==> config.mk <==
export PLATFORM = asap7
export DESIGN_NAME = ram_arbiter_flat
export DESIGN_NICKNAME = d
export VERILOG_FILES = /design/src/rtl/ram_arbiter_if.sv /design/src/rtl/ram_arbiter.sv /design/src/flat_wrapper.sv
export SDC_FILE = /design/constraint.sdc
export NUM_CORES = 1
export LEC_CHECK = 0
export BUFFER_PORTS_ARGS = -buffer_cell BUFx4_ASAP7_75t_R
export CAP_MARGIN = 40
export CELL_PAD_IN_SITES_DETAIL_PLACEMENT = 1
export CELL_PAD_IN_SITES_GLOBAL_PLACEMENT = 2
export CORE_ASPECT_RATIO = 1.25
export CORE_MARGIN = 2
export CORE_UTILIZATION = 34
export CORNER = BC
export DETAILED_ROUTE_END_ITERATION = 10
export GPL_TIMING_DRIVEN = 1
export PLACE_DENSITY = 0.86
export SLEW_MARGIN = 20
export SYNTH_ARGS = -nofsm -noshare
export SYNTH_HDL_FRONTEND = slang
export SYNTH_SLANG_ARGS = --single-unit
==> constraint.sdc <==
# times in ps, capacitances in fF
create_clock -name clk -period 607 [get_ports clk]
set_input_delay 30.35 -clock clk [delete_from_list [all_inputs] [get_ports clk]]
set_output_delay 30.35 -clock clk [all_outputs]
set_load 2 [all_outputs]
==> src/rtl/ram_arbiter_if.sv <==
// rtl/ram_arbiter_if.sv - request, SDRAM-controller and refresh signals of the RAM arbiter
interface ram_arbiter_if;
  logic        spi_critical;
  logic        spi_refresh_inhibit;
  logic        spi_enable;
  logic        spi_write_enable;
  logic [1:0]  spi_write_mask;
  logic [31:0] spi_addr;
  logic [15:0] spi_write_data;
  logic        spi_data_valid;

  logic        host_enable;
  logic        host_write_enable;
  logic [1:0]  host_write_mask;
  logic [31:0] host_addr;
  logic [15:0] host_write_data;
  logic        host_data_valid;

  logic [31:0] ram_addr;
  logic [15:0] ram_write_data;
  logic [1:0]  ram_write_mask;
  logic        ram_enable;
  logic        ram_write_enable;
  logic        ram_data_valid;

  logic        refresh_req;
  logic        refresh_ack;
  logic [1:0]  owner;
  logic        refresh_overflow;

  modport slave (
    input  spi_critical, spi_refresh_inhibit, spi_enable, spi_write_enable,
           spi_write_mask, spi_addr, spi_write_data,
           host_enable, host_write_enable, host_write_mask, host_addr, host_write_data,
           ram_data_valid, refresh_ack,
    output spi_data_valid, host_data_valid,
           ram_addr, ram_write_data, ram_write_mask, ram_enable, ram_write_enable,
           refresh_req, owner, refresh_overflow
  );

  modport master (
    output spi_critical, spi_refresh_inhibit, spi_enable, spi_write_enable,
           spi_write_mask, spi_addr, spi_write_data,
           host_enable, host_write_enable, host_write_mask, host_addr, host_write_data,
           ram_data_valid, refresh_ack,
    input  spi_data_valid, host_data_valid,
           ram_addr, ram_write_data, ram_write_mask, ram_enable, ram_write_enable,
           refresh_req, owner, refresh_overflow
  );
endinterface

==> src/rtl/ram_arbiter.sv <==
// rtl/ram_arbiter.sv - arbitrates SPI, host and refresh access to one SDRAM controller
module ram_arbiter #(
  parameter int REFRESH_INTERVAL = 780,
  parameter int REFRESH_URGENT   = 4
) (
  input  logic           clk,
  input  logic           reset_n,
  ram_arbiter_if.slave   bus
);

  typedef enum logic [1:0] {
    IDLE    = 2'd0,
    SPI     = 2'd1,
    HOST    = 2'd2,
    REFRESH = 2'd3
  } state_t;

  localparam int              CNT_W    = (REFRESH_INTERVAL > 1) ? $clog2(REFRESH_INTERVAL) : 1;
  localparam logic [CNT_W-1:0] CNT_LAST = CNT_W'(REFRESH_INTERVAL - 1);
  localparam logic [3:0]       URGENT   = 4'(REFRESH_URGENT);

  state_t           state;
  state_t           state_next;
  logic [CNT_W-1:0] interval_cnt;
  logic [3:0]       credits;
  logic             overflow_q;
  logic             credit_add;
  logic             credit_take;
  logic             access_done;

  logic [31:0]      addr_q;
  logic [15:0]      wdata_q;
  logic [1:0]       wmask_q;
  logic             en_q;
  logic             we_q;

  assign access_done = ((state == SPI) || (state == HOST)) && bus.ram_data_valid;
  assign credit_add  = (interval_cnt == CNT_LAST);
  assign credit_take = (state == REFRESH) && bus.refresh_ack;

  always_ff @(posedge clk or negedge reset_n) begin
    if (!reset_n) begin
      state <= IDLE;
    end else begin
      state <= state_next;
    end
  end

  // Urgent refresh beats SPI; pending refresh beats host unless SPI holds its timing window.
  always_comb begin
    state_next = state;
    case (state)
      IDLE: begin
        if (credits >= URGENT)
          state_next = REFRESH;
        else if (bus.spi_enable)
          state_next = SPI;
        else if ((credits != 4'd0) && !bus.spi_refresh_inhibit)
          state_next = REFRESH;
        else if (bus.host_enable && !bus.spi_critical)
          state_next = HOST;
      end
      SPI, HOST: begin
        if (bus.ram_data_valid)
          state_next = IDLE;
      end
      REFRESH: begin
        if (bus.refresh_ack)
          state_next = IDLE;
      end
      default: state_next = IDLE;
    endcase
  end

  always_comb begin
    bus.owner           = state;
    bus.refresh_req     = (state == REFRESH);
    bus.spi_data_valid  = (state == SPI)  && bus.ram_data_valid;
    bus.host_data_valid = (state == HOST) && bus.ram_data_valid;
  end

  always_ff @(posedge clk or negedge reset_n) begin
    if (!reset_n) begin
      interval_cnt <= '0;
      credits      <= 4'd0;
      overflow_q   <= 1'b0;
    end else begin
      interval_cnt <= credit_add ? '0 : interval_cnt + CNT_W'(1);
      if (credit_add && !credit_take) begin
        if (credits == 4'hF)
          overflow_q <= 1'b1;
        else
          credits <= credits + 4'd1;
      end else if (!credit_add && credit_take) begin
        credits <= credits - 4'd1;
      end
    end
  end

  // Request is captured once on grant so the requester may change or drop its inputs mid-access.
  always_ff @(posedge clk or negedge reset_n) begin
    if (!reset_n) begin
      addr_q  <= 32'd0;
      wdata_q <= 16'd0;
      wmask_q <= 2'd0;
      en_q    <= 1'b0;
      we_q    <= 1'b0;
    end else if ((state == IDLE) && (state_next == SPI)) begin
      addr_q  <= bus.spi_addr;
      wdata_q <= bus.spi_write_data;
      wmask_q <= bus.spi_write_mask;
      en_q    <= 1'b1;
      we_q    <= bus.spi_write_enable;
    end else if ((state == IDLE) && (state_next == HOST)) begin
      addr_q  <= bus.host_addr;
      wdata_q <= bus.host_write_data;
      wmask_q <= bus.host_write_mask;
      en_q    <= 1'b1;
      we_q    <= bus.host_write_enable;
    end else if (access_done) begin
      en_q    <= 1'b0;
      we_q    <= 1'b0;
    end
  end

  assign bus.ram_addr         = addr_q;
  assign bus.ram_write_data   = wdata_q;
  assign bus.ram_write_mask   = wmask_q;
  assign bus.ram_enable       = en_q;
  assign bus.ram_write_enable = we_q;
  assign bus.refresh_overflow = overflow_q;

endmodule
==> src/flat_wrapper.sv <==
// flat-port wrapper written by rule: the top's interface ports become plain ports
module ram_arbiter_flat 
#(
  parameter int REFRESH_INTERVAL = 780,
  parameter int REFRESH_URGENT   = 4
)
  (clk, reset_n, bus_spi_critical, bus_spi_refresh_inhibit, bus_spi_enable, bus_spi_write_enable, bus_spi_write_mask, bus_spi_addr, bus_spi_write_data, bus_host_enable, bus_host_write_enable, bus_host_write_mask, bus_host_addr, bus_host_write_data, bus_ram_data_valid, bus_refresh_ack, bus_spi_data_valid, bus_host_data_valid, bus_ram_addr, bus_ram_write_data, bus_ram_write_mask, bus_ram_enable, bus_ram_write_enable, bus_refresh_req, bus_owner, bus_refresh_overflow);
  ram_arbiter_if bus_i ();
  input  logic clk;
  input  logic reset_n;
  input wire logic [$bits(bus_i.spi_critical)-1:0] bus_spi_critical;
  input wire logic [$bits(bus_i.spi_refresh_inhibit)-1:0] bus_spi_refresh_inhibit;
  input wire logic [$bits(bus_i.spi_enable)-1:0] bus_spi_enable;
  input wire logic [$bits(bus_i.spi_write_enable)-1:0] bus_spi_write_enable;
  input wire logic [$bits(bus_i.spi_write_mask)-1:0] bus_spi_write_mask;
  input wire logic [$bits(bus_i.spi_addr)-1:0] bus_spi_addr;
  input wire logic [$bits(bus_i.spi_write_data)-1:0] bus_spi_write_data;
  input wire logic [$bits(bus_i.host_enable)-1:0] bus_host_enable;
  input wire logic [$bits(bus_i.host_write_enable)-1:0] bus_host_write_enable;
  input wire logic [$bits(bus_i.host_write_mask)-1:0] bus_host_write_mask;
  input wire logic [$bits(bus_i.host_addr)-1:0] bus_host_addr;
  input wire logic [$bits(bus_i.host_write_data)-1:0] bus_host_write_data;
  input wire logic [$bits(bus_i.ram_data_valid)-1:0] bus_ram_data_valid;
  input wire logic [$bits(bus_i.refresh_ack)-1:0] bus_refresh_ack;
  output wire logic [$bits(bus_i.spi_data_valid)-1:0] bus_spi_data_valid;
  output wire logic [$bits(bus_i.host_data_valid)-1:0] bus_host_data_valid;
  output wire logic [$bits(bus_i.ram_addr)-1:0] bus_ram_addr;
  output wire logic [$bits(bus_i.ram_write_data)-1:0] bus_ram_write_data;
  output wire logic [$bits(bus_i.ram_write_mask)-1:0] bus_ram_write_mask;
  output wire logic [$bits(bus_i.ram_enable)-1:0] bus_ram_enable;
  output wire logic [$bits(bus_i.ram_write_enable)-1:0] bus_ram_write_enable;
  output wire logic [$bits(bus_i.refresh_req)-1:0] bus_refresh_req;
  output wire logic [$bits(bus_i.owner)-1:0] bus_owner;
  output wire logic [$bits(bus_i.refresh_overflow)-1:0] bus_refresh_overflow;
  assign bus_i.spi_critical = bus_spi_critical;
  assign bus_i.spi_refresh_inhibit = bus_spi_refresh_inhibit;
  assign bus_i.spi_enable = bus_spi_enable;
  assign bus_i.spi_write_enable = bus_spi_write_enable;
  assign bus_i.spi_write_mask = bus_spi_write_mask;
  assign bus_i.spi_addr = bus_spi_addr;
  assign bus_i.spi_write_data = bus_spi_write_data;
  assign bus_i.host_enable = bus_host_enable;
  assign bus_i.host_write_enable = bus_host_write_enable;
  assign bus_i.host_write_mask = bus_host_write_mask;
  assign bus_i.host_addr = bus_host_addr;
  assign bus_i.host_write_data = bus_host_write_data;
  assign bus_i.ram_data_valid = bus_ram_data_valid;
  assign bus_i.refresh_ack = bus_refresh_ack;
  assign bus_spi_data_valid = bus_i.spi_data_valid;
  assign bus_host_data_valid = bus_i.host_data_valid;
  assign bus_ram_addr = bus_i.ram_addr;
  assign bus_ram_write_data = bus_i.ram_write_data;
  assign bus_ram_write_mask = bus_i.ram_write_mask;
  assign bus_ram_enable = bus_i.ram_enable;
  assign bus_ram_write_enable = bus_i.ram_write_enable;
  assign bus_refresh_req = bus_i.refresh_req;
  assign bus_owner = bus_i.owner;
  assign bus_refresh_overflow = bus_i.refresh_overflow;
  ram_arbiter #(.REFRESH_INTERVAL(REFRESH_INTERVAL), .REFRESH_URGENT(REFRESH_URGENT)) u_core (.clk(clk), .reset_n(reset_n), .bus(bus_i));
endmodule
==> impl_results.md, run 1 <==
* Rel. slew slack at 0.477
* Routability congestion estimate at around 0.55
* Final core occ at 0.487
* Routing usage on M4 at 0.0319
* Die area at roughly 290 sq um
* CTS tree: done
* Synthesized area per cell at 0.132 sq um
* Gr busiest metal: M3
* Synth warn at 1
* CP endpoint kind: flop
* Vias in the first global route at slightly below 5000
* DRT iter0 DRCs at roughly 140
* Worst EP arrival at 393 ps
* Critical Path RT at 640 ps
* M2 Use GR at 0.130
* Most common cell on crit path: AO21x1
* Root buffer cell: BUFx4
* Final min period at between 300 and 400 ps
* Share of layout cells above drive strength 1 at 0.402
* WP buf/inv at 2
* Endpoints failing setup at 0
* Avg WL per Cell at about 2.3 um
* First-pass GRT wire length at 2.65 mm
* Total Wirelength at about 1.8 mm
* Area delta synth->final at 38.7%
* H-tree level count at 3
* GRT Resource Usage Total at 0.0725
* Synth Instances at ~440
* RSZ-0062 raised after global routing: no
* Least-Margin Pin Slew at 167 ps
* Maximum clock insertion buffer count at 2
* # diodes at 0
* # Max-Cap Violations at 0
* PortBufs at 167
* DPL Wire Length at 1.36 mm
* Final layout net count at around 770
* Max VDD drop at about 1.8 mV
* Vias per cell at 6.29
* Final Max Tran Viols at 0
* Hold WS at ~5.4 ps
* Grt M3 use at 0.147
* Crit share post-route at 0.594
* Power Density at about 10000 nW/um^2
* Sequential area share after synthesis at 0.449
* Post-synth top flop: DFFASRHQNx1
* Netlist cell types at 35
* Max FO, Critical Path at 61
* Row count at 53
* Delay-heaviest family, CP: simple AND/OR/NAND/NOR gates
* Die Span X at about 16 um
* Fmax at 2.78 GHz
* Routed Antenna Nets at 0
* Post-Syn Area at roughly 58 sq um
* Crit-path max cell delay at 59 ps
* Vias at roughly 4800
* Clk pin slew, worst setup/hold paths at roughly 16 ps
* CTS resizes at 0
* Setup TNS at 0 ps
* Synth Register Bits at slightly below 70
* Die Y at 18.6 um
* I/O Pins at around 170
* Crit path cell chain: AND2x4 -> AND3x4 -> NAND2x2 -> BUFx3 -> BUFx16f -> AO21x1 -> AO21x1 -> OA21x2
* Initial Util at 0.351
* Core box area at about 170 sq um
* Skew final at between 2 and 3 ps
* Later-pin clock latency in the skew report at 46 ps
* Clk sinks at 69
* Leakage at around 43 nW
* Pin count of the biggest net entering global routing at 70
* Final Hold Fails at 0
* Fraction of registers with async set/reset at 1.00
* Crit path kind: flop to flop
* Worst min path class: input pin to flop
* Drt first pass iters at 2
* DRC errors left at 0
* Slowest cell on crit path: DFFASRHQNx1
* Startpoint types: flop
* Overflow after GRT at 0
* Cts bufs inserted at 9
* Status: complete, no violations
-- registers in the layout, indices dropped and copies added (netlist names) --
| register | cells |
|---|---|
| u_core.interval_cnt | 10 |
| u_core.bus.ram_addr | 32 |
| u_core.bus.ram_enable | 1 |
| u_core.credits | 4 |
| u_core.bus.ram_write_data | 16 |
| u_core.bus.refresh_overflow | 1 |
| u_core.bus.ram_write_mask | 2 |
| u_core.bus.ram_write_enable | 1 |
| u_core.bus.owner | 2 |
-- worst register-to-register path, delay by kind of cell (launching register included) --
kind                   cells  stage delay, ps
buffers and inverters      2              62
flip-flops                 1              59
AND/OR/NAND/NOR            3             143
AO/OA/AOI/OAI              3              83
-- final timing paths --
path,start,endpoint,slack [ps],cells after the start
min in group asynchronous,reset_n,u_core.credits[1],9,2
max in group asynchronous,reset_n,u_core.bus.ram_write_data[0],552,2
setup reg to reg,u_core.bus.owner[1],u_core.bus.ram_addr[1],247,8
setup / recovery,u_core.bus.owner[1],u_core.bus.ram_addr[1],247,8
hold reg to reg,u_core.bus.refresh_overflow,u_core.bus.refresh_overflow,38,1
hold / removal,bus_refresh_ack,u_core.bus.owner[0],5,3
-- area by class of cell --
class | instances | area, sq um
inverter | 68 | 2.97
fill | 1156 | 85.3
clock buffer | 15 | 1.82
timing repair buffer | 171 | 17.6
tie | 69 | 3.02
multi-input combinational | 269 | 26.2
tap | 106 | 3.09
sequential | 69 | 26.2
-- kinds of logic after synthesis --
kind of cell / count (synthesis) / share of synthesized area
fa+ha+maj: 1 / 0.00350
simple gates: 96 / 0.159
compound gates: 165 / 0.267
flops: 69 / 0.449
buf+inv: 102 / 0.101
xor+xnor: 7 / 0.0193
other cells: 1 / 0.000751
-- Yosys cell counts (4+ instances only) --
library cell  count  area (sq um)
BUFx3             7         0.612
XNOR2x2           4         0.642
INVx1            68          2.97
AO21x1          103          9.01
AND3x1           56          4.90
BUFx2            21          1.53
AND2x2            6         0.525
AND4x1            5         0.510
OAI21x1           5         0.583
DFFASRHQNx1      69          26.2
NOR2x1            4         0.350
OA21x2           51          5.21
NAND2x1           6         0.525
-- through the flow --
stage	worst slack (ps)	total power [mW]	cells	cell area, sq um
final	247	0.825	767	80.8
after global routing	234	0.857	767	80.8
after CTS	275	0.835	766	80.8
after detailed placement	259	0.705	750	78.9
after global placement	264	0.701	749	78.5
after floorplan	372	0.533	509	61.3
-- report_power, final --
group | leakage (nW) | internal, mW | switching, mW
Clock | 1.46 | 0.0725 | 0.0578
Sequential | 7.67 | 0.253 | 0.0325
Combinational | 34.3 | 0.235 | 0.175
-- placed cells by master, fill, tap and decap left out, drive strengths merged, types with 5 or more instances in the layout --
cell and n:
AND2 7, AND3 57, AND4 5, AO21 104, BUF 186, DFFASRHQN 69
INV 68, NAND2 8, OA21 51, OAI21 5, OR3 5, TIEHI 69
-- layer usage --
metal | vias to the layer above | wire length [um] | share of wire
M4 | 128 | 157 | 0.089
M6 | 0 | 0 | 0
M7 | - | 0 | 0
M2 | 2565 | 585 | 0.33
M3 | 295 | 845 | 0.48
M1 | 1835 | - | -
M5 | 0 | 174 | 0.099
-- repair_timing --
action | in CTS | in global routing
hold endpoints to repair | 1 | 1
setup endpoints to repair | 0 | 0
hold buffers | 1 | 1
setup buffers | 0 | 0
Note: power is estimated with default switching activity, not from simulation.
==> inputs of run 2 (changes only) <==
--- a/config.mk
+++ b/config.mk
@@ -5,17 +5,18 @@
 export SDC_FILE = /design/constraint.sdc
 export NUM_CORES = 1
 export LEC_CHECK = 0
+export ABC_AREA = 1
 export BUFFER_PORTS_ARGS = -buffer_cell BUFx4_ASAP7_75t_R
 export CAP_MARGIN = 40
 export CELL_PAD_IN_SITES_DETAIL_PLACEMENT = 1
 export CELL_PAD_IN_SITES_GLOBAL_PLACEMENT = 2
 export CORE_ASPECT_RATIO = 1.25
 export CORE_MARGIN = 2
-export CORE_UTILIZATION = 34
+export CORE_UTILIZATION = 30
 export CORNER = BC
 export DETAILED_ROUTE_END_ITERATION = 10
 export GPL_TIMING_DRIVEN = 1
-export PLACE_DENSITY = 0.86
+export PLACE_DENSITY = 0.77
 export SLEW_MARGIN = 20
 export SYNTH_ARGS = -nofsm -noshare
 export SYNTH_HDL_FRONTEND = slang
==> constraint.sdc (replaced) <==
# times in ps, capacitances in fF
create_clock -name clk -period 310 [get_ports clk]
set_input_delay 15.5 -clock clk [delete_from_list [all_inputs] [get_ports clk]]
set_output_delay 15.5 -clock clk [all_outputs]
set_load 2 [all_outputs]
==> impl_results.md, run 2 <==
* Status: complete, no violations
* Most frequent cells in the layout: 176 x BUFx4, 160 x BUFx2, 115 x INVx1, 69 x DFFASRHQNx1, 69 x TIEHIx1
* Routed Antenna Nets at 0
* Total Wirelength at 1.86 mm
* Crit path cell chain: INVx3 -> NAND2x1 -> OA21x2 -> NAND2x2 -> NOR2x2 -> BUFx24 -> BUFx16f -> AND2x2 -> OAI21x1 -> BUFx2
* Initial Util at 0.308
* Routability congestion estimate at between 0.5 and 0.6
* Crit path kind: flop to flop
* Largest register FFs at 32
* DPL Wire Length at between 1 and 1.5 mm
* CTS resizes at 0
* Inst Count DP at just over 800
* Register-to-register setup slack at ~11 ps
* DRC errors left at 0
* Post-Syn Area at 65.5 sq um
* Area delta synth->final at 54.8%
* Clk sinks at 69
* Final Max Tran Viols at 0
* Max VDD drop at around 9.4 mV
* Placed inst area at just under 90 sq um
* Most common cell in the synthesized netlist: INVx1
* Netlist cell types at 27
* Power Density at 27600 nW/um^2
* Endpoints failing setup at 0
* Compound-Gate Fraction of Synth Area at 0.211
* H-tree level count at 3
* Die area at around 350 sq um
* Cts bufs inserted at 9
* Vias per cell at roughly 5.4
* RSZ-0062 raised after global routing: no
* Critical Path RT at about 340 ps
* Leakage at between 50 and 60 nW
* Sequential area share after synthesis at 0.400
* CP endpoint kind: flop
* Largest family of logic cells by synthesized area: simple AND/OR/NAND/NOR gates
* Clk pin slew, worst setup/hold paths at between 15 and 20 ps
* Reg area at 26.2 sq um
* Rel. slew slack at 0.500
* Synth Register Bits at just under 70
* Crit share post-route at 0.966
* Fillers at approximately 1500
* Setup TNS at 0 ps
* Share of layout cells above drive strength 1 at 0.538
* Die Y at 20.5 um
* Crit-path max cell delay at approximately 63 ps
* Least-Margin Pin Slew at 160 ps
* Pin count of the biggest net entering global routing at between 100 and 150
* First-pass GRT wire length at 2.96 mm
* Synth Instances at approximately 480
* Adder and majority gate portion of the synthesized area at 0.00312
* Core box area at 213 sq um
* Worst min path class: input pin to flop
* Fraction of registers with async set/reset at 1.00
* Post-synth top cells: 115 x INVx1, 69 x DFFASRHQNx1, 57 x OAI21x1
* Simple-Gate Fraction of Synth Area at 0.251
* Worst EP arrival at ~330 ps
* Fmax at roughly 3.3 GHz
* Most common cell after layout, fill and taps aside: BUFx4
* Maximum clock insertion buffer count at 2
* I/O Pins at between 150 and 200
* Overflow after GRT at 0
* Reg2reg start: u_core.bus.owner[1]
* Non-filler cells, final at 1000
* Final Hold Fails at 0
* Synth warn at 1
* Startpoint types: flop
* Final min period at between 200 and 300 ps
* Synth area leader: DFFASRHQNx1
* Die Span X at roughly 17 um
* Later-pin clock latency in the skew report at between 40 and 50 ps
* Root buffer cell: BUFx4
* Skew final at slightly below 3 ps
* Xor/xnor share of the synthesized area at 0.0171
* Post-synth top flop: DFFASRHQNx1
* PortBufs at about 170
* # diodes at 0
* # Max-Cap Violations at 0
* Final core occ at 0.477
* Row count at 60
* Largest cells by area after synthesis: DFFASRHQNx1 40%, NAND2x2 11%, OAI21x1 10%, AOI21x1 9.3%, INVx1 7.7%
* GRT Resource Usage Total at 0.0655
* Avg WL per Cell at 1.86 um
* Max FO, Critical Path at 89
* Vias at 5387
* Tot Pwr at around 2.8 mW
* Synthesized area per cell at roughly 0.14 sq um
* CTS tree: done
* DRT iter0 DRCs at 85
* Fin area at 101 sq um
* Slowest cell on crit path: DFFASRHQNx1
* Crit path from: u_core.bus.owner[1]
* Hold_sp: bus_ram_data_valid
* Vias in the first global route at roughly 5700
* Top-area cell type share of the netlist area at 0.400
* Final layout net count at slightly below 1000
* Drt first pass iters at 3
* Multi-input logic area at 31.5 sq um
==> run 2: final cells by class <==
cell class | count | area share
clock inverter | 2 | 0.00173
multi-input combinational | 274 | 0.311
sequential | 69 | 0.258
inverter | 117 | 0.0509
tie | 69 | 0.0298
tap | 120 | 0.0345
timing repair buffer | 335 | 0.297
clock buffer | 14 | 0.0163
==> run 2: timing repair <==
item | 4_1_cts | 5_1_grt
setup endpoints to repair | 0 | 7
hold buffers | 157 | 1
endpoints found under the hold margin | 94 | 7
setup buffers | 0 | 2
==> run 2: cell families (layout without fill, tap and decap cells) <==
family / after synthesis / in the layout
xor+xnor: 7 / 7
fa+ha+maj: 1 / 1
buf+inv: 138 / 468
other cells: 1 / 69
compound gates: 119 / 119
flops: 69 / 69
simple gates: 147 / 147
==> run 2: worst paths after layout <==
kind	endpoint	depth (start not counted)
setup / recovery	u_core.bus.ram_write_mask[1]	10
hold / removal	u_core.bus.owner[0]	4
setup reg to reg	u_core.bus.ram_write_mask[1]	10
hold reg to reg	u_core.interval_cnt[0]	0
max in group asynchronous	u_core.bus.refresh_overflow	3
min in group asynchronous	u_core.bus.ram_addr[18]	3
==> run 2: critical path: cells and delay by family (launching register included) <==
| kind | cells | cell delay (ps) |
|---|---|---|
| DFF | 1 | 63 |
| and+or+nand+nor | 4 | 75 |
| AOI/OAI and AO/OA | 2 | 34 |
| buffers and inverters | 4 | 74 |
==> run 2: through the flow <==
stage,hold WS [ps],worst slack (ps)
after floorplan,-1.40,78.3
after global placement,34.6,62.3
after detailed placement,34.9,56.1
after CTS,1.74,39.7
after global routing,1.21,0.848
final,4.46,10.7
==> run 2: power by group <==
| group | switching (mW) | total, mW | internal [mW] |
|---|---|---|---|
| Clock | 0.127 | 0.259 | 0.132 |
| Combinational | 0.959 | 1.91 | 0.949 |
| Sequential | 0.0616 | 0.626 | 0.564 |
==> run 2: metal layers <==
| metal | up-vias | global-route usage | routed length [um] |
|---|---|---|---|
| M2 | 2881 | 0.134 | 658 |
| M1 | 2159 | - | - |
| M3 | 249 | 0.128 | 871 |
| M5 | 0 | 0.0315 | 141 |
| M6 | 0 | 0 | 0 |
| M7 | - | 0 | 0 |
| M4 | 98 | 0.0283 | 184 |
==> inputs of run 3 (changes only) <==
--- a/config.mk
+++ b/config.mk
@@ -17,6 +17,7 @@
 export DETAILED_ROUTE_END_ITERATION = 10
 export GPL_TIMING_DRIVEN = 1
 export PLACE_DENSITY = 0.77
+export RECOVER_POWER = 100
 export SLEW_MARGIN = 20
 export SYNTH_ARGS = -nofsm -noshare
 export SYNTH_HDL_FRONTEND = slang
==> impl_results.md, run 3 (same netlist as run 2, synthesis figures left out) <==
* First-pass GRT wire length at 2.96 mm
* Worst setup margin at roughly 9.6 ps
* Status: complete, no violations
* Overflow after GRT at 0
* Setup TNS at 0 ps
* Final min period at about 300 ps
* Max VDD drop at 9.20 mV
* Critical Path RT at approximately 340 ps
* Gr busiest metal: M2
* Cell count of the worst reg-to-reg path at 10
* Final Max Tran Viols at 0
* Vias per cell at roughly 5.4
* DRT iter0 DRCs at just under 100
* Register-to-register setup slack at approximately 9.6 ps
* Power Density at ~27000 nW/um^2
* Row count at 60
* Largest register FFs at 32
* Grt M3 use at 0.128
* Vias in the first global route at approximately 5700
* Drt first pass iters at 3
* # diodes at 0
* Worst EP arrival at 334 ps
* Startpoint types: flop
* Inst Count DP at 823
* Routability congestion estimate at 0.537
* Root buffer cell: BUFx4
* Max FO, Critical Path at 89
* DPL Wire Length at 1.34 mm
* H-tree level count at 3
* Hold EP: u_core.bus.owner[0]
* DRC errors left at 0
* PortBufs at 167
* Leakage at between 50 and 60 nW
* Final layout net count at ~990
* Crit path kind: flop to flop
* FF-to-FF End: u_core.bus.ram_write_mask[1]
* Vias at between 5000 and 6000
* Least-Margin Pin Slew at about 260 ps
* Final Hold Fails at 0
* Die area at 353 sq um
* CP endpoint kind: flop
* Maximum clock insertion buffer count at 2
* Hold depth at 4
* Hold_sp: bus_ram_data_valid
* GRT Resource Usage Total at 0.0655
* Placed inst area at roughly 87 sq um
* Fin area at approximately 100 sq um
* Total Wirelength at 1.86 mm
* Routed Antenna Nets at 0
* Crit share post-route at 0.969
* Later-pin clock latency in the skew report at around 47 ps
* Die Y at between 20 and 25 um
* Non-filler cells, final at 1000
* # Max-Cap Violations at 0
* CTS tree: done
* Die Span X at 17.2 um
* Worst min path class: input pin to flop
* Share of layout cells above drive strength 1 at 0.514
* Clk sinks at 69
* Fmax at roughly 3.3 GHz
* Pin count of the biggest net entering global routing at about 100
* Area delta synth->final at 52.9%
* Place WS at between 50 and 60 ps
* M2 Use GR at 0.134
* Avg WL per Cell at 1.86 um
* Core box area at around 210 sq um
* Routing usage on M4 at 0.0283
* RSZ-0062 raised after global routing: no
* Rel. slew slack at 0.194
* I/O Pins at approximately 170
* Clk pin slew, worst setup/hold paths at ~17 ps
* Endpoints failing setup at 0
* Reg2reg start: u_core.bus.owner[1]
* Skew final at ~3.3 ps
* Cts bufs inserted at 9
* Most common cell after layout, fill and taps aside: BUFx4
* Initial Util at 0.308
* Most frequent cells in the layout: 175 x BUFx4, 162 x BUFx2, 115 x INVx1, 69 x DFFASRHQNx1, 69 x TIEHIx1
==> run 3: report_power, final <==
part	total, mW	switching, mW	internal (mW)
registers	0.626	0.0616	0.565
logic	1.85	0.916	0.929
clock network	0.258	0.126	0.132
total	2.73	1.10	1.63
==> run 3: per-layer routing <==
metal  wire length (um)  share of wire
M5                  141          0.076
M3                  872           0.47
M2                  664           0.36
M4                  183          0.098
M6                    0              0
M7                    0              0
==> run 3: worst max path at each step <==
stage,from,to,slack (ps),cells past startpoint
after floorplan,u_core.interval_cnt[0],u_core.credits[3],78,9
after global placement,u_core.interval_cnt[0],u_core.credits[3],62,9
after detailed placement,u_core.credits[2],u_core.bus.ram_write_data[13],56,10
after CTS,u_core.credits[2],u_core.bus.ram_write_data[13],40,11
after global routing,u_core.bus.owner[1],u_core.bus.ram_write_data[11],3,10
final,u_core.bus.owner[1],u_core.bus.ram_write_mask[1],10,10
==> run 3: cell type report <==
cell class,instances,area [sq um]
Clock inverter,2,0.175
Inverter,117,5.16
Clock buffer,14,1.65
Fill cell,1509,113
Tie cell,69,3.02
Timing Repair Buffer,335,30.1
Sequential cell,69,26.2
Tap cell,120,3.50
Multi-Input combinational cell,274,30.3
==> run 3: critical path: stages, from the launching register on <==
cell	delay [ps]
DFFASRHQNx1	63
INVx3	13
NAND2x1	12
OA21x2	25
NAND2x2	13
NOR2x2	12
BUFx24	23
BUFx16f	22
AND2x2	38
OAI21x1	9
BUFx2	14
==> run 3: timing repair <==
action / in CTS / in global routing
setup endpoints to repair: 0 / 7
hold endpoints to repair: 94 / 7
setup buffers: 0 / 2
gates resized for setup: 0 / 0
hold buffers: 157 / 1
==> run 3: per-stage QoR <==
stage | hold WS, ps | util | power, mW
after floorplan | -1.40 | - | 1.88
after global placement | 34.6 | 0.412 | 2.23
after detailed placement | 34.9 | 0.412 | 2.26
after CTS | 1.74 | 0.474 | 2.78
after global routing | 1.21 | 0.471 | 2.85
final | 4.43 | 0.471 | 2.73
